$ cat config.mk
export PLATFORM = asap7
export DESIGN_NAME = press_pulse_gen
export DESIGN_NICKNAME = d
export VERILOG_FILES = /design/src/rtl/press_pulse_gen.sv
export SDC_FILE = /design/constraint.sdc
export NUM_CORES = 1
export LEC_CHECK = 0
export ABC_AREA = 1
export BUFFER_PORTS_ARGS = -buffer_cell BUFx2_ASAP7_75t_R
export CAP_MARGIN = 30
export CORE_UTILIZATION = 61
export CORNER = BC
export CTS_CLUSTER_SIZE = 10
export DETAILED_ROUTE_END_ITERATION = 10
export PLACE_DENSITY = 0.81
export SLEW_MARGIN = 30
export SYNTH_ARGS = -nofsm -noshare
export SYNTH_HDL_FRONTEND = slang
export SYNTH_SLANG_ARGS = --single-unit
$ cat constraint.sdc
# times in ps, capacitances in fF
create_clock -name clk -period 540 [get_ports clk]
set_input_delay 54 -clock clk [delete_from_list [all_inputs] [get_ports clk]]
set_output_delay 54 -clock clk [all_outputs]
set_load 5 [all_outputs]
$ cat src/rtl/press_pulse_gen.sv
// Debounced pushbutton to single-cycle press strobe, with optional auto-repeat
// while held (enabled by defining PRESS_PULSE_GEN_AUTO_REPEAT_EN).
module press_pulse_gen #(
  parameter logic [15:0] DEBOUNCE_CYCLES = 16'd50000,
  parameter logic        BTN_ACTIVE_LOW  = 1'b1,
  parameter logic [23:0] REPEAT_DELAY    = 24'd10000000,
  parameter logic [23:0] REPEAT_PERIOD   = 24'd2500000
) (
  input  logic clk,
  input  logic reset,
  input  logic btn,
  output logic pulse,
  output logic pressed
);

  typedef enum logic [1:0] {
    IDLE,
    PRESS_WAIT,
    HELD,
    RELEASE_WAIT
  } state_t;

  state_t      state;
  state_t      state_next;
  logic        btn_norm;
  logic        sync1;
  logic        sync;
  logic [15:0] count;
  logic [15:0] count_next;
  logic        pulse_next;

`ifdef PRESS_PULSE_GEN_AUTO_REPEAT_EN
  logic [23:0] rpt_timer;
  logic [23:0] rpt_timer_next;
  logic        rpt_armed;
  logic        rpt_armed_next;
  logic [23:0] rpt_limit;

  // The first repeat waits the long delay; later ones use the shorter period.
  assign rpt_limit = rpt_armed ? REPEAT_PERIOD : REPEAT_DELAY;
`else
  // Repeat parameters have no effect when auto-repeat is compiled out.
  if ((REPEAT_DELAY == 24'd0) && (REPEAT_PERIOD == 24'd0)) begin : g_repeat_unused
  end
`endif

  assign btn_norm = BTN_ACTIVE_LOW ? ~btn : btn;

  always_ff @(posedge clk or posedge reset) begin
    if (reset) begin
      sync1 <= 1'b0;
      sync  <= 1'b0;
    end else begin
      sync1 <= btn_norm;
      sync  <= sync1;
    end
  end

  always_comb begin
    state_next = state;
    count_next = count;
    pulse_next = 1'b0;
`ifdef PRESS_PULSE_GEN_AUTO_REPEAT_EN
    rpt_timer_next = rpt_timer;
    rpt_armed_next = rpt_armed;
`endif
    case (state)
      IDLE: begin
        if (sync) begin
          state_next = PRESS_WAIT;
          count_next = 16'd0;
        end
      end
      PRESS_WAIT: begin
        if (!sync) begin
          state_next = IDLE;
        end else if (count == DEBOUNCE_CYCLES - 16'd1) begin
          state_next = HELD;
          pulse_next = 1'b1;
`ifdef PRESS_PULSE_GEN_AUTO_REPEAT_EN
          rpt_timer_next = 24'd0;
          rpt_armed_next = 1'b0;
`endif
        end else begin
          count_next = count + 16'd1;
        end
      end
      HELD: begin
        if (!sync) begin
          state_next = RELEASE_WAIT;
          count_next = 16'd0;
        end
`ifdef PRESS_PULSE_GEN_AUTO_REPEAT_EN
        else if (rpt_timer == rpt_limit - 24'd1) begin
          pulse_next     = 1'b1;
          rpt_timer_next = 24'd0;
          rpt_armed_next = 1'b1;
        end else begin
          rpt_timer_next = rpt_timer + 24'd1;
        end
`endif
      end
      RELEASE_WAIT: begin
        if (sync) begin
          state_next = HELD;
        end else if (count == DEBOUNCE_CYCLES - 16'd1) begin
          state_next = IDLE;
        end else begin
          count_next = count + 16'd1;
        end
      end
      default: begin
        state_next = IDLE;
        count_next = 16'd0;
      end
    endcase
  end

  // pressed is derived from the next state so it lines up with the state register.
  always_ff @(posedge clk or posedge reset) begin
    if (reset) begin
      state   <= IDLE;
      count   <= 16'd0;
      pulse   <= 1'b0;
      pressed <= 1'b0;
    end else begin
      state   <= state_next;
      count   <= count_next;
      pulse   <= pulse_next;
      pressed <= (state_next == HELD) || (state_next == RELEASE_WAIT);
    end
  end

`ifdef PRESS_PULSE_GEN_AUTO_REPEAT_EN
  always_ff @(posedge clk or posedge reset) begin
    if (reset) begin
      rpt_timer <= 24'd0;
      rpt_armed <= 1'b0;
    end else begin
      rpt_timer <= rpt_timer_next;
      rpt_armed <= rpt_armed_next;
    end
  end
`endif

endmodule

After elaboration in Yosys (flattened, before gate mapping). Index checks and enable logic that the tools add are counted.

Add/subtract/negate cells: 1. Multiply operators: 0. Divide/modulo/power cells: 0. Order comparisons: 0. Equal/unequal tests: 10. Shift operators: 0. Multiplexer cells: 16. Bitwise logic cells: 1. Reduce and logical (&&, ||, !) cells: 3.

Operator list (number): 16-bit 2-to-1 mux (5); 16-bit one-hot mux with 4 select lines (1); 16-bit by 1-bit adder with 16-bit output, second input constant (1); 16-bit equality test, second input constant (1); 2-bit 2-to-1 mux (6); 2-bit equality test, second input constant (4); 2-bit inequality test, second input constant (4); 2-bit one-hot mux with 4 select lines (1); 4-bit AND reduction (1); 1-bit 2-to-1 mux (3); 2-bit by 1-bit equality test with 1-bit output, second input constant (1); 2-bit zero test (1); 1-bit logical OR (1); 1-bit inverter (1).

Flip-flop bits (word level): 22. Latch bits: 0. Bits in writable memories: 0. ROM bits: 0. Input bits: 3. Output and inout bits: 2. Word-level logic and storage cells: 37. Memories: 0.

Depth between registers and ports, before layout. Gate-level depths: netlist of the first run.

Word-level depth: 6. Gate-level depth with buffers: 9. Gate-level depth less buffers: 8.

Least setup slack after synthesis of the first run. No wires, ideal clock.

Path kind: register to register. Start point: reg count[11]. End point: reg count[10]. Setup time: 15.1 ps. Arrival: 170.7 ps. Required time: 524.9 ps. Setup slack: 354.3 ps. Stages on the path, launching flop included: 9. Buffers on the path: 2. Period minus slack after synthesis: 185.7 ps. Cell sequence: DFFASRHQNx1 INVx2 NOR3x1 NAND2x2 NOR2x1 AO21x1 BUFx6f BUFx12f OAI21x1.

Cells in the longest elaborated chain, start to end: 4. Elaborated cells on any way between the ends: 5. Those cells by class: eq/ne (1); mux (4).

Ends and longest elaborated chain: start, declared (line 28) `logic [15:0] count;`; start signal, assigned (line 128) `count <= count_next;`; 16-bit equality test (*) (line 77, 106); 16-bit 2-to-1 mux (*); 16-bit 2-to-1 mux (on tied branches); 16-bit one-hot mux with 4 select lines (*).

Mark *: on every way between the ends. The rest lies on a longest branch, timed or not. The select of a mux whose other input is x is not followed. A chain may end at the register's enable or synchronous reset.

Worst setup path after layout of the first run.
Start point: reg count[11]. End point: reg count[8].

The elaborated chain is that of the path after synthesis.

==> results by stage, run 1 <==
Yosys:
- The distinct cell type count after synthesis is 25.
- The proportion of synthesized chip area in sequential cells is 0.340.
- A synthesized cell averages roughly 0.13 µm².
- By area the synthesized netlist is led by DFFASRHQNx1_ASAP7_75t_R 34%, OAI21x1_ASAP7_75t_R 20%, NOR2x1_ASAP7_75t_R 9.7%, NAND2x1_ASAP7_75t_R 9.3%, INVx1_ASAP7_75t_R 4.3%.
- The cell taking the most area after synthesis is DFFASRHQNx1_ASAP7_75t_R.
- The share of the synthesized area in the top cell type is 0.340.
- After synthesis the cells add up to about 23 µm².
- The post-synthesis sequential element count is 21.
- The number of warning messages in the yosys log is 1.
- The cell count after synthesis came out at 180.

STA:
- Setup repair after global routing left no endpoint under its margin.
- Measured against its own limit, the worst slew margin works out to 0.526.
- At the pin with the least slew margin, the transition time is approximately 150 ps.
- The minimum clock period after layout is 237 ps.
- The final count of pins violating max slew is 0.
- In the final timing run, aggregate negative setup slack is 0 ps.
- The count of endpoints failing hold in the final timing report is 0.
- The worst clock skew on the final layout is about 3.7 ps.
- The final cycle utilization of the critical path is 0.438.
- Static timing analysis puts the maximum clock frequency at 4220 MHz.
- Setup violations remaining at the end of the flow were counted as 0.

GRT:
- The global-route wire length before repair is ~620 µm.
- The maximum number of pins on one net before global-route repair is 22.
- The global-route congestion overflow total is 0.
- The global-route usage over all layers is 0.0730.
- The number of global-route vias before repair is roughly 1400.

Die:
- The die is 8.20 µm wide.
- The die height is approximately 8.2 µm.
- The I/O pin total is 5.
- After floorplanning, the core was divided into 22 placement rows.
- The starting utilization of the core area is 0.641.
- In this run the standard cell core region covers about 37 µm².
- The full die area is around 67 µm².

Worst setup path:
- The worst setup path is launched from a flop.
- In this run the worst path has a maximum fanout of 17.
- At the worst endpoint, the arrival time is between 200 and 300 ps.
- The worst setup path is captured at a flop.
- The path type of the worst setup path is reg2reg.
- The data required time at the worst endpoint is between 500 and 600 ps.

Hold path:
- The type of the worst min-delay path is in2reg.

CTS:
- The post-CTS clock slew at the launch and capture registers of the worst setup and hold paths is roughly 28 ps.
- The hold buffer count at CTS is 0.
- Post-CTS repair changed the size of 0 cells.
- TritonCTS built the clock tree.
- The number of buffers inserted during clock tree synthesis is 3.
- The number of clock sinks is 21.
- The later-pin clock latency in the skew report is roughly 36 ps.
- In this run the post-CTS setup repair buffer count came out at 0.
- In this run the number of H-tree levels came out at 1.
- The cell chosen for the clock root is BUFx2_ASAP7_75t_R.
- Counting along the longest clock path gives a buffer depth of 2.

Placement:
- The routability congestion estimate is 0.484.
- Port buffering added 4 buffers.
- In this run the cell area measured after placement is 25.2 µm².
- The number of cells after detailed placement is approximately 240.
- The total half-perimeter wirelength after legalization and detailed placement is roughly 270 µm.

Routing:
- The wire length per cell after detailed routing is 1.45 µm.
- For this block, the via count after detailed routing is between 1000 and 1500.
- The number of vias per cell is roughly 6.
- In this run the remaining antenna-violating nets after routing total 0.
- The first routing iteration left 36 violations.
- The remaining routing DRC violations is 0.
- For this run, the detailed router's first-pass iteration total came to 2.
- For this block, the routed nets add up to roughly 360 µm of wire.

Layout:
- The final net count is 207.
- The post-synthesis to final-layout area growth is 9.33%.
- Counting the fill cells in the layout gives 213.
- The share of final-layout standard cells stronger than drive strength 1 is 0.143.
- The area of combinational cells with multiple inputs is roughly 13 µm².
- Summing all flip-flop and latch instances after layout gives 7.96 µm².
- The area of all placed cells without fillers is roughly 26 µm².
- The post-route non-filler standard cell count is ~250.
- The number of antenna diodes is 0.

Pwr:
- Dividing total power by cell area gives a power density of about 3500 mW/mm².
- The analysis attributes to cell leakage a power of about 12 nW.
- VDD sags by at most approximately 1.3 mV.

Outcome:
- The flow ran to the end, and the final reports show no timing, DRC or antenna violations.

Flow run:
- The number of maximum-capacitance violations is 0.
-- metal layers --
metal,track usage,routed length [µm],vias to the layer above
M1,-,-,590
M2,0.152,123,819
M3,0.163,199,60
M4,0.0104,26,7
M5,0.0277,8,0
M6,0,0,0
M7,0,0,-
-- cell usage after synthesis (all sizes together) --
master / count
AO21: 6
AND4: 1
OAI21: 41
NAND2: 28
XNOR2: 1
NOR3: 2
OR4: 1
NOR2: 30
TIEHI: 1
XOR2: 3
OA21: 1
BUF: 5
INV: 29
AND2: 2
AOI21: 7
DFFASRHQN: 21
NAND3: 1
-- worst paths after layout --
| path | from | to | slack (ps) | cells past startpoint |
|---|---|---|---|---|
| max | count[11] | count[8] | 303 | 6 |
| min in group asynchronous | reset | count[4] | 45 | 2 |
| min reg2reg | sync1 | sync | 33 | 1 |
| min | btn | sync1 | 17 | 2 |
| max reg2reg | count[11] | count[8] | 303 | 6 |
| max in group asynchronous | reset | count[8] | 473 | 2 |
-- worst max-delay path, cell delays in order, from the launching register on --
cell	delay (ps)
DFFASRHQNx1_ASAP7_75t_R	61
INVx2_ASAP7_75t_R	18
NOR3x1_ASAP7_75t_R	15
NAND2x2_ASAP7_75t_R	19
NOR2x1_ASAP7_75t_R	9
AO21x1_ASAP7_75t_R	68
OAI21x1_ASAP7_75t_R	25
-- state kept, by name, indices dropped and copies added (netlist names) --
name     count
state        1
sync         1
sync1        1
pulse        1
pressed      1
count       16
-- metrics by stage --
step	hold WS (ps)	utilization	setup WS (ps)	total power, W
2_1_floorplan	30.8	-	354	0.0000521
3_3_place_gp	31.1	0.688	310	0.0000520
3_5_place_dp	33.3	0.688	308	0.0000522
4_1_cts	17.5	0.701	305	0.0000901
5_1_grt	16.3	0.701	296	0.0000925
6_report	17.3	0.701	303	0.0000901
-- logic make-up after synthesis --
group,after synthesis,share of synthesized area
xor+xnor,4,0.0274
flops,21,0.340
simple gates,65,0.276
compound gates,55,0.266
buf+inv,34,0.0890
other cells,1,0.00187
-- cell type report --
class                           instances  share of cell area
Sequential cell                        21               0.311
Tie cell                               21              0.0359
Inverter                               29              0.0535
Tap cell                               44              0.0501
Multi-Input combinational cell        124               0.521
Clock buffer                            4              0.0176
Timing Repair Buffer                    4              0.0114
-- report_power, final --
part,internal [W],leakage [nW],switching (W)
clock network,0.0000201,0.359,0.0000190
logic,0.00000331,9.28,0.00000923
registers,0.0000363,2.16,0.00000211
-- cells in the final DEF, fill, tap and decap left out, types with 3 or more instances in the layout --
cell and instances:
DFFASRHQNx1_ASAP7_75t_R 21, NOR2x1_ASAP7_75t_R 26, AOI21x1_ASAP7_75t_R 7, NAND2x2_ASAP7_75t_R 3, INVx2_ASAP7_75t_R 5, AO21x1_ASAP7_75t_R 6, OAI21x1_ASAP7_75t_R 41, BUFx2_ASAP7_75t_R 7
TIEHIx1_ASAP7_75t_R 21, NOR2x2_ASAP7_75t_R 4, INVx1_ASAP7_75t_R 23, XOR2x2_ASAP7_75t_R 3, NAND2x1_ASAP7_75t_R 25
Power figures use the tool's default switching activity.
==> inputs of run 2 (changes only) <==
Clock period 540 ps to 230 ps, I/O delays scaled along.
==> results by stage, run 2 (synthesized netlist as in run 1, its figures left out) <==
Die:
- The die height is a little over 8 µm.
- The starting utilization of the core area is 0.641.
- From left edge to right edge, the die measures between 8 and 9 µm.
- The core area is ~37 µm².
- The number of rows created at floorplan is 22.
- The I/O pin total is 5.
- The full die area is approximately 67 µm².

CTS:
- The tree is rooted in a BUFx2_ASAP7_75t_R.
- The number of setup buffers added after CTS is 0.
- The count of H-tree levels built during CTS is 1.
- The post-CTS clock slew at the launch and capture registers of the worst setup and hold paths is approximately 26 ps.
- The number of clock buffers added by TritonCTS is 3.
- TritonCTS built the clock tree.
- The later-pin clock latency in the skew report is between 30 and 40 ps.
- The maximum count of clock buffers along a single path is 2.
- Clock tree synthesis found a total of 21 sinks.

Pwr:
- The total leakage power is ~12 nW.
- IR analysis of the VDD net gives a maximum drop of 3.23 mV.
- The power consumption is about 0.00019 W.
- For this design the ratio of total power to cell area is about 7300 mW/mm².

Layout:
- The most frequent standard cell in the layout excluding fill and tap cells is OAI21x1_ASAP7_75t_R.
- The number of filler cells placed in the layout is just over 200.
- Of the cells placed in the final design, the portion with a size suffix greater than 1 is 0.167.
- The sequential cells in the finished layout cover a total of 7.96 µm².
- At the end of the flow, the number of nets in the layout was ~210.
- Compared with the post-synthesis result, the final layout area differs by 10.8%.
- The post-route non-filler standard cell count is 253.
- The register with the most flip-flops in the layout has 16 of them.
- The number of antenna diodes is 0.
- Summing all multi-input logic gate instances after layout gives roughly 13 µm².
- Counting flops per register, the top entry is count.
- The area of all placed cells without fillers is 26.0 µm².
- The top cell types in the final layout, fill and taps aside, are 41 x OAI21x1_ASAP7_75t_R, 26 x NOR2x1_ASAP7_75t_R, 25 x NAND2x1_ASAP7_75t_R.

Flow run:
- The number of maximum-capacitance violations is 0.

STA:
- The count of final setup violators is 0.
- The maximum clock rate is 5080 MHz.
- For the pin with the worst max-slew slack, the measured transition is ~130 ps.
- Of the available clock period, the critical path in the final layout requires 0.856.
- Setup repair after global routing left no endpoint under its margin.
- Counting I/O delays and the setup requirement, the final critical path takes just under 200 ps.
- Across the routed clock network, the largest skew measured is about 2.8 ps.
- For the final routed database, the setup TNS stands at 0 ps.
- The worst slew margin relative to its limit is 0.585.
- The setup slack after layout is approximately 33 ps.
- The final count of pins violating max slew is 0.
- The count of endpoints failing hold in the final timing report is 0.

Placement:
- In this run the tool buffered the top-level ports with 4 buffer cells.
- The worst slack after detailed placement is 37.8 ps.
- The number of cells after detailed placement is about 250.
- The total half-perimeter wirelength after legalization and detailed placement is between 200 and 300 µm.
- The congestion estimate from routability-driven global placement came to just under 0.5.
- After detailed placement, the total cell area comes to 25.5 µm².

GRT:
- The number of global-route vias before repair is 1471.
- After global routing the overflow that remains totals 0.
- The global-route wire length before repair is roughly 650 µm.
- The maximum number of pins on one net before global-route repair is 22.
- For this run, the total global-route usage over all layers was measured as 0.0767.

Routing:
- The sum of routed wire segments on M2 is 130 µm.
- Using the TritonRoute via totals, the vias-per-cell ratio works out to about 5.9.
- The count of vias placed by the detailed router is 1489.
- After detailed routing, the average wire length per cell comes to 1.45 µm.
- The total wirelength of the detailed-routed design is 366 µm.
- The count of nets left with antenna violations once routing finished came out at 0.
- Detailed routing placed a total of between 20 and 25 µm of wire on M4.
- The length of the first detailed-routing pass in iterations is 2.
- The first routing iteration left 6 violations.
- After detailed routing, the M3 layer carries 204 µm of wire.
- The remaining routing DRC violations is 0.

Worst setup path:
- The data required time at the worst endpoint is 252 ps.
- The critical path in this run is classified as reg2reg.
- The worst setup path is captured at a flop.
- On the worst path, the slowest cell contributes a delay of a little under 60 ps.
- The kind of start point of the critical path is a flop.
- Walking the worst path, the cells encountered are NOR2x2 -> NAND2x2 -> NOR2x1 -> NAND2x1 -> INVx1 -> NOR2x1 -> NAND2x1 -> OAI21x1.
- The largest fanout on the critical path is 8.
- The arrival time at the worst endpoint is between 200 and 250 ps.
- Among all stages on the critical path, the largest delay is contributed by DFFASRHQNx1_ASAP7_75t_R.

Hold path:
- The type of the worst min-delay path is in2reg.

Outcome:
- The flow ran to the end, and the final reports show no timing, DRC or antenna violations.
-- run 2: changes by cell type in the layout (fill, tap and decap cells not counted) --
| cell | change |
|---|---|
| BUFx2_ASAP7_75t_R | +3 |
| BUFx12_ASAP7_75t_R | -1 |
| BUFx3_ASAP7_75t_R | +4 |
-- run 2: layout make-up --
type | count | area share
well taps | 44 | 0.0494
multi-input cells | 124 | 0.514
repair buffers | 10 | 0.0303
tie cells | 21 | 0.0354
inverters | 29 | 0.0528
clock buffers | 4 | 0.0112
flip-flops and latches | 21 | 0.307
-- run 2: critical path, delay by kind of cell, from the launching register on --
| kind | cells | cell delay, ps |
|---|---|---|
| flip-flops | 1 | 59 |
| AND/OR/NAND/NOR | 6 | 105 |
| AO/OA/AOI/OAI | 1 | 9 |
| buffers and inverters | 1 | 9 |
-- run 2: per-layer routing --
layer / vias to the layer above / part of all wire / global-route usage
M6: 0 / 0 / 0
M5: 0 / 0.025 / 0.0296
M3: 54 / 0.56 / 0.168
M7: - / 0 / 0
M1: 602 / - / -
M4: 8 / 0.060 / 0.0160
M2: 825 / 0.36 / 0.160
-- run 2: worst paths after layout --
path / startpoint / end / slack [ps] / cells past startpoint
worst max-delay path: count[0] / count[12] / 33 / 8
worst min-delay path: btn / sync1 / 11 / 4
worst max register to register: count[0] / count[12] / 33 / 8
worst min register to register: sync1 / sync / 32 / 1
max in group asynchronous: reset / count[8] / 192 / 2
min in group asynchronous: reset / sync / 17 / 2
-- run 2: timing repair --
item | 4_1_cts | 5_1_grt
resized for setup | 0 | 0
hold buffers | 2 | 0
endpoints found under the hold margin | 1 | 0
-- run 2: power by group --
part           internal, W  switching (W)  leakage [nW]
clock            0.0000233      0.0000425         0.174
sequential       0.0000853     0.00000490          2.16
combinational   0.00000984      0.0000223          9.62
-- run 2: through the flow --
step | hold WS (ps) | util
after CTS | 9.77 | 0.710
after global placement | 27.9 | 0.698
after global routing | 8.05 | 0.710
final | 10.7 | 0.710
after floorplan | 16.5 | -
after detailed placement | 28.2 | 0.698
==> inputs of run 3 (changes only) <==
Settings changed: ABC_CLOCK_PERIOD_IN_PS set to 230, CELL_PAD_IN_SITES_DETAIL_PLACEMENT set to 1, CELL_PAD_IN_SITES_GLOBAL_PLACEMENT set to 1, CORE_UTILIZATION 61 to 50, PLACE_DENSITY 0.81 to 0.88.
==> results by stage, run 3 (synthesized netlist as in run 1, its figures left out) <==
STA:
- The count of final setup violators is 0.
- The maximum clock rate is just under 5000 MHz.
- On the final layout, the worst clock skew is 3.66 ps.
- The final cycle utilization of the critical path is 0.883.
- Setup repair after global routing left no endpoint under its margin.
- The setup TNS is 0 ps.
- At the pin with the least slew margin, the transition time is roughly 130 ps.
- The count of endpoints failing hold in the final timing report came to 0.
- The minimum clock period after layout is 203 ps.
- The worst slew margin relative to its limit is 0.583.
- The final count of pins violating max slew is 0.

Die:
- The full die area is 78.2 µm².
- The starting utilization of the core area is 0.510.
- The die height is 8.85 µm.
- After floorplanning, the core was divided into 25 placement rows.
- The floorplan step set the die width to roughly 8.8 µm.
- 5 I/O pins were placed.
- The core area is between 40 and 50 µm².

Layout:
- The number of antenna diodes is 0.
- In the layout the commonest cells are 41 x OAI21x1_ASAP7_75t_R, 26 x NOR2x1_ASAP7_75t_R, 25 x NAND2x1_ASAP7_75t_R.
- Excluding fillers, the count of instances in the completed layout stands at approximately 260.
- Leaving out fill and tap cells, the most frequent cell in the layout is OAI21x1_ASAP7_75t_R.
- The top register by number of flip-flops is count.
- The final net count is around 210.
- The number of flip-flops in the largest register is 16.
- The share of final-layout standard cells stronger than drive strength 1 is 0.167.
- The number of filler cells placed in the layout is roughly 340.
- Compared with the post-synthesis result, the final layout area differs by 11.8%.

CTS:
- For this design, the sink count on the clock tree is 21.
- The cell chosen for the clock root is BUFx2_ASAP7_75t_R.
- The post-CTS clock slew at the launch and capture registers of the worst setup and hold paths is 28 ps.
- CTS built an H-tree with a depth of 1.
- The hold buffer count at CTS is 2.
- The later pin in the worst-skew pair is clocked with a latency of roughly 36 ps.
- The number of buffers inserted during clock tree synthesis is 3.
- Post-CTS timing repair inserted 0 buffers for setup.
- The TritonCTS clock tree is built.
- The clock passes through at most 2 buffers.
- The number of instances resized during post-cts repair is 0.

Hold path:
- The type of the worst min-delay path is in2reg.
- The cell depth of the worst min-delay path is 4.
- The worst hold path begins at btn.
- For hold timing, the worst endpoint is sync1.

Flow run:
- The number of maximum-capacitance violations is 0.

Routing:
- Dividing the detail-routed via count by the number of cells gives just under 6.
- The first routing iteration left 39 violations.
- Dividing the detail-routed wire length by the instance count gives between 1.5 and 2 µm.
- The remaining routing DRC violations is 0.
- The pre-antenna-repair detailed-routing pass consisted of 2 iterations.
- In this run the remaining antenna-violating nets after routing total 0.
- The final layout contains routed wiring with a total length of between 400 and 500 µm.
- The count of vias placed by the detailed router is around 1500.

GRT:
- The number of global-route vias before repair is 1563.
- The maximum number of pins on one net before global-route repair is 22.
- The global-route usage over all layers is 0.0760.
- The first global-routing pass estimated between 700 and 800 µm of wire.
- The global-route congestion overflow total is 0.

Pwr:
- The net switching component of the power is approximately 0.00007 W.
- The largest voltage drop on the vdd net is 1.74 mV.
- The switching share of power is 0.377.
- The total power density per cell area is around 7300 mW/mm².
- The relative contribution of sequential cells to total power is 0.473.
- Of the total power, the clock network draws 0.353.
- Internal power comes to around 0.00012 W.
- The share of total power dissipated in combinational logic is 0.174.
- Summed over all cells, the static leakage comes to roughly 12 nW.

Worst setup path:
- The reg-to-reg setup timing slack is between 20 and 30 ps.
- The data required time at the worst endpoint is roughly 250 ps.
- The worst setup path is of the reg2reg kind.
- The capturing point of the worst reg2reg path is count[12].
- The largest fanout on the critical path is 8.
- The arrival time at the worst endpoint is about 230 ps.
- The kind of start point of the critical path is a flop.
- The number of cells on the worst reg-to-reg path is 8.
- In this run the critical register-to-register path is launched from count[0].
- STA classifies the critical path endpoint as a flop.

Placement:
- The number of buffers added on ports is 4.
- The total half-perimeter wirelength after legalization and detailed placement is approximately 340 µm.
- The congestion estimate from routability-driven global placement came to around 0.50.
- Once placement completed, the tool counted placed cells totaling approximately 250.

Outcome:
- The run finished with clean final reports.
run 3: cell type report:
type / count / area [µm²] / share of cell area
well taps: 50 / 1.46 / 0.0557
inverters: 29 / 1.37 / 0.0523
clock buffers: 4 / 0.292 / 0.0111
repair buffers: 10 / 0.846 / 0.0323
tie cells: 21 / 0.919 / 0.0351
flip-flops and latches: 21 / 7.96 / 0.304
multi-input cells: 124 / 13.3 / 0.509
run 3: metal layers:
metal | track usage | routed length, µm | vias to the layer above
M7 | 0 | 0 | -
M6 | 0 | 0 | 0
M5 | 0.0117 | 3 | 0
M4 | 0.0144 | 25 | 4
M3 | 0.183 | 260 | 43
M2 | 0.151 | 151 | 867
M1 | - | - | 602
run 3: power groups by stage:
stage                     sequential, W   clock, W  combinational, W
final                         0.0000903  0.0000673         0.0000331
after global routing          0.0000906  0.0000705         0.0000349
after CTS                     0.0000903  0.0000679         0.0000329
after detailed placement      0.0000932          0         0.0000322
after global placement        0.0000929          0         0.0000316
after floorplan               0.0000925          0         0.0000297
run 3: worst max-delay path by stage:
stage           endpoint      start  depth (start not counted)
3_3_place_gp   count[12]   count[0]                          8
4_1_cts        count[12]   count[0]                          8
5_1_grt        count[12]   count[0]                          8
2_1_floorplan  count[10]  count[11]                          8
6_report       count[12]   count[0]                          8
3_5_place_dp   count[12]   count[0]                          8
run 3: stage by stage:
step	utilization	instance area (µm²)	setup slack (ps)	hold slack (ps)	total power, W
2_1_floorplan	-	24.3	44.3	16.5	0.000122
3_3_place_gp	0.561	25.7	37.1	28.1	0.000124
3_5_place_dp	0.561	25.7	30.4	28.3	0.000125
4_1_cts	0.570	26.2	28.2	9.88	0.000191
5_1_grt	0.570	26.2	21.2	10.4	0.000196
6_report	0.570	26.2	27.0	10.9	0.000191
run 3: worst max-delay path: stages (launching register included):
cell,delay [ps]
DFFASRHQNx1_ASAP7_75t_R,60
NOR2x2_ASAP7_75t_R,21
NAND2x2_ASAP7_75t_R,27
NOR2x1_ASAP7_75t_R,24
NAND2x1_ASAP7_75t_R,20
INVx1_ASAP7_75t_R,10
NOR2x1_ASAP7_75t_R,10
NAND2x1_ASAP7_75t_R,8
OAI21x1_ASAP7_75t_R,9
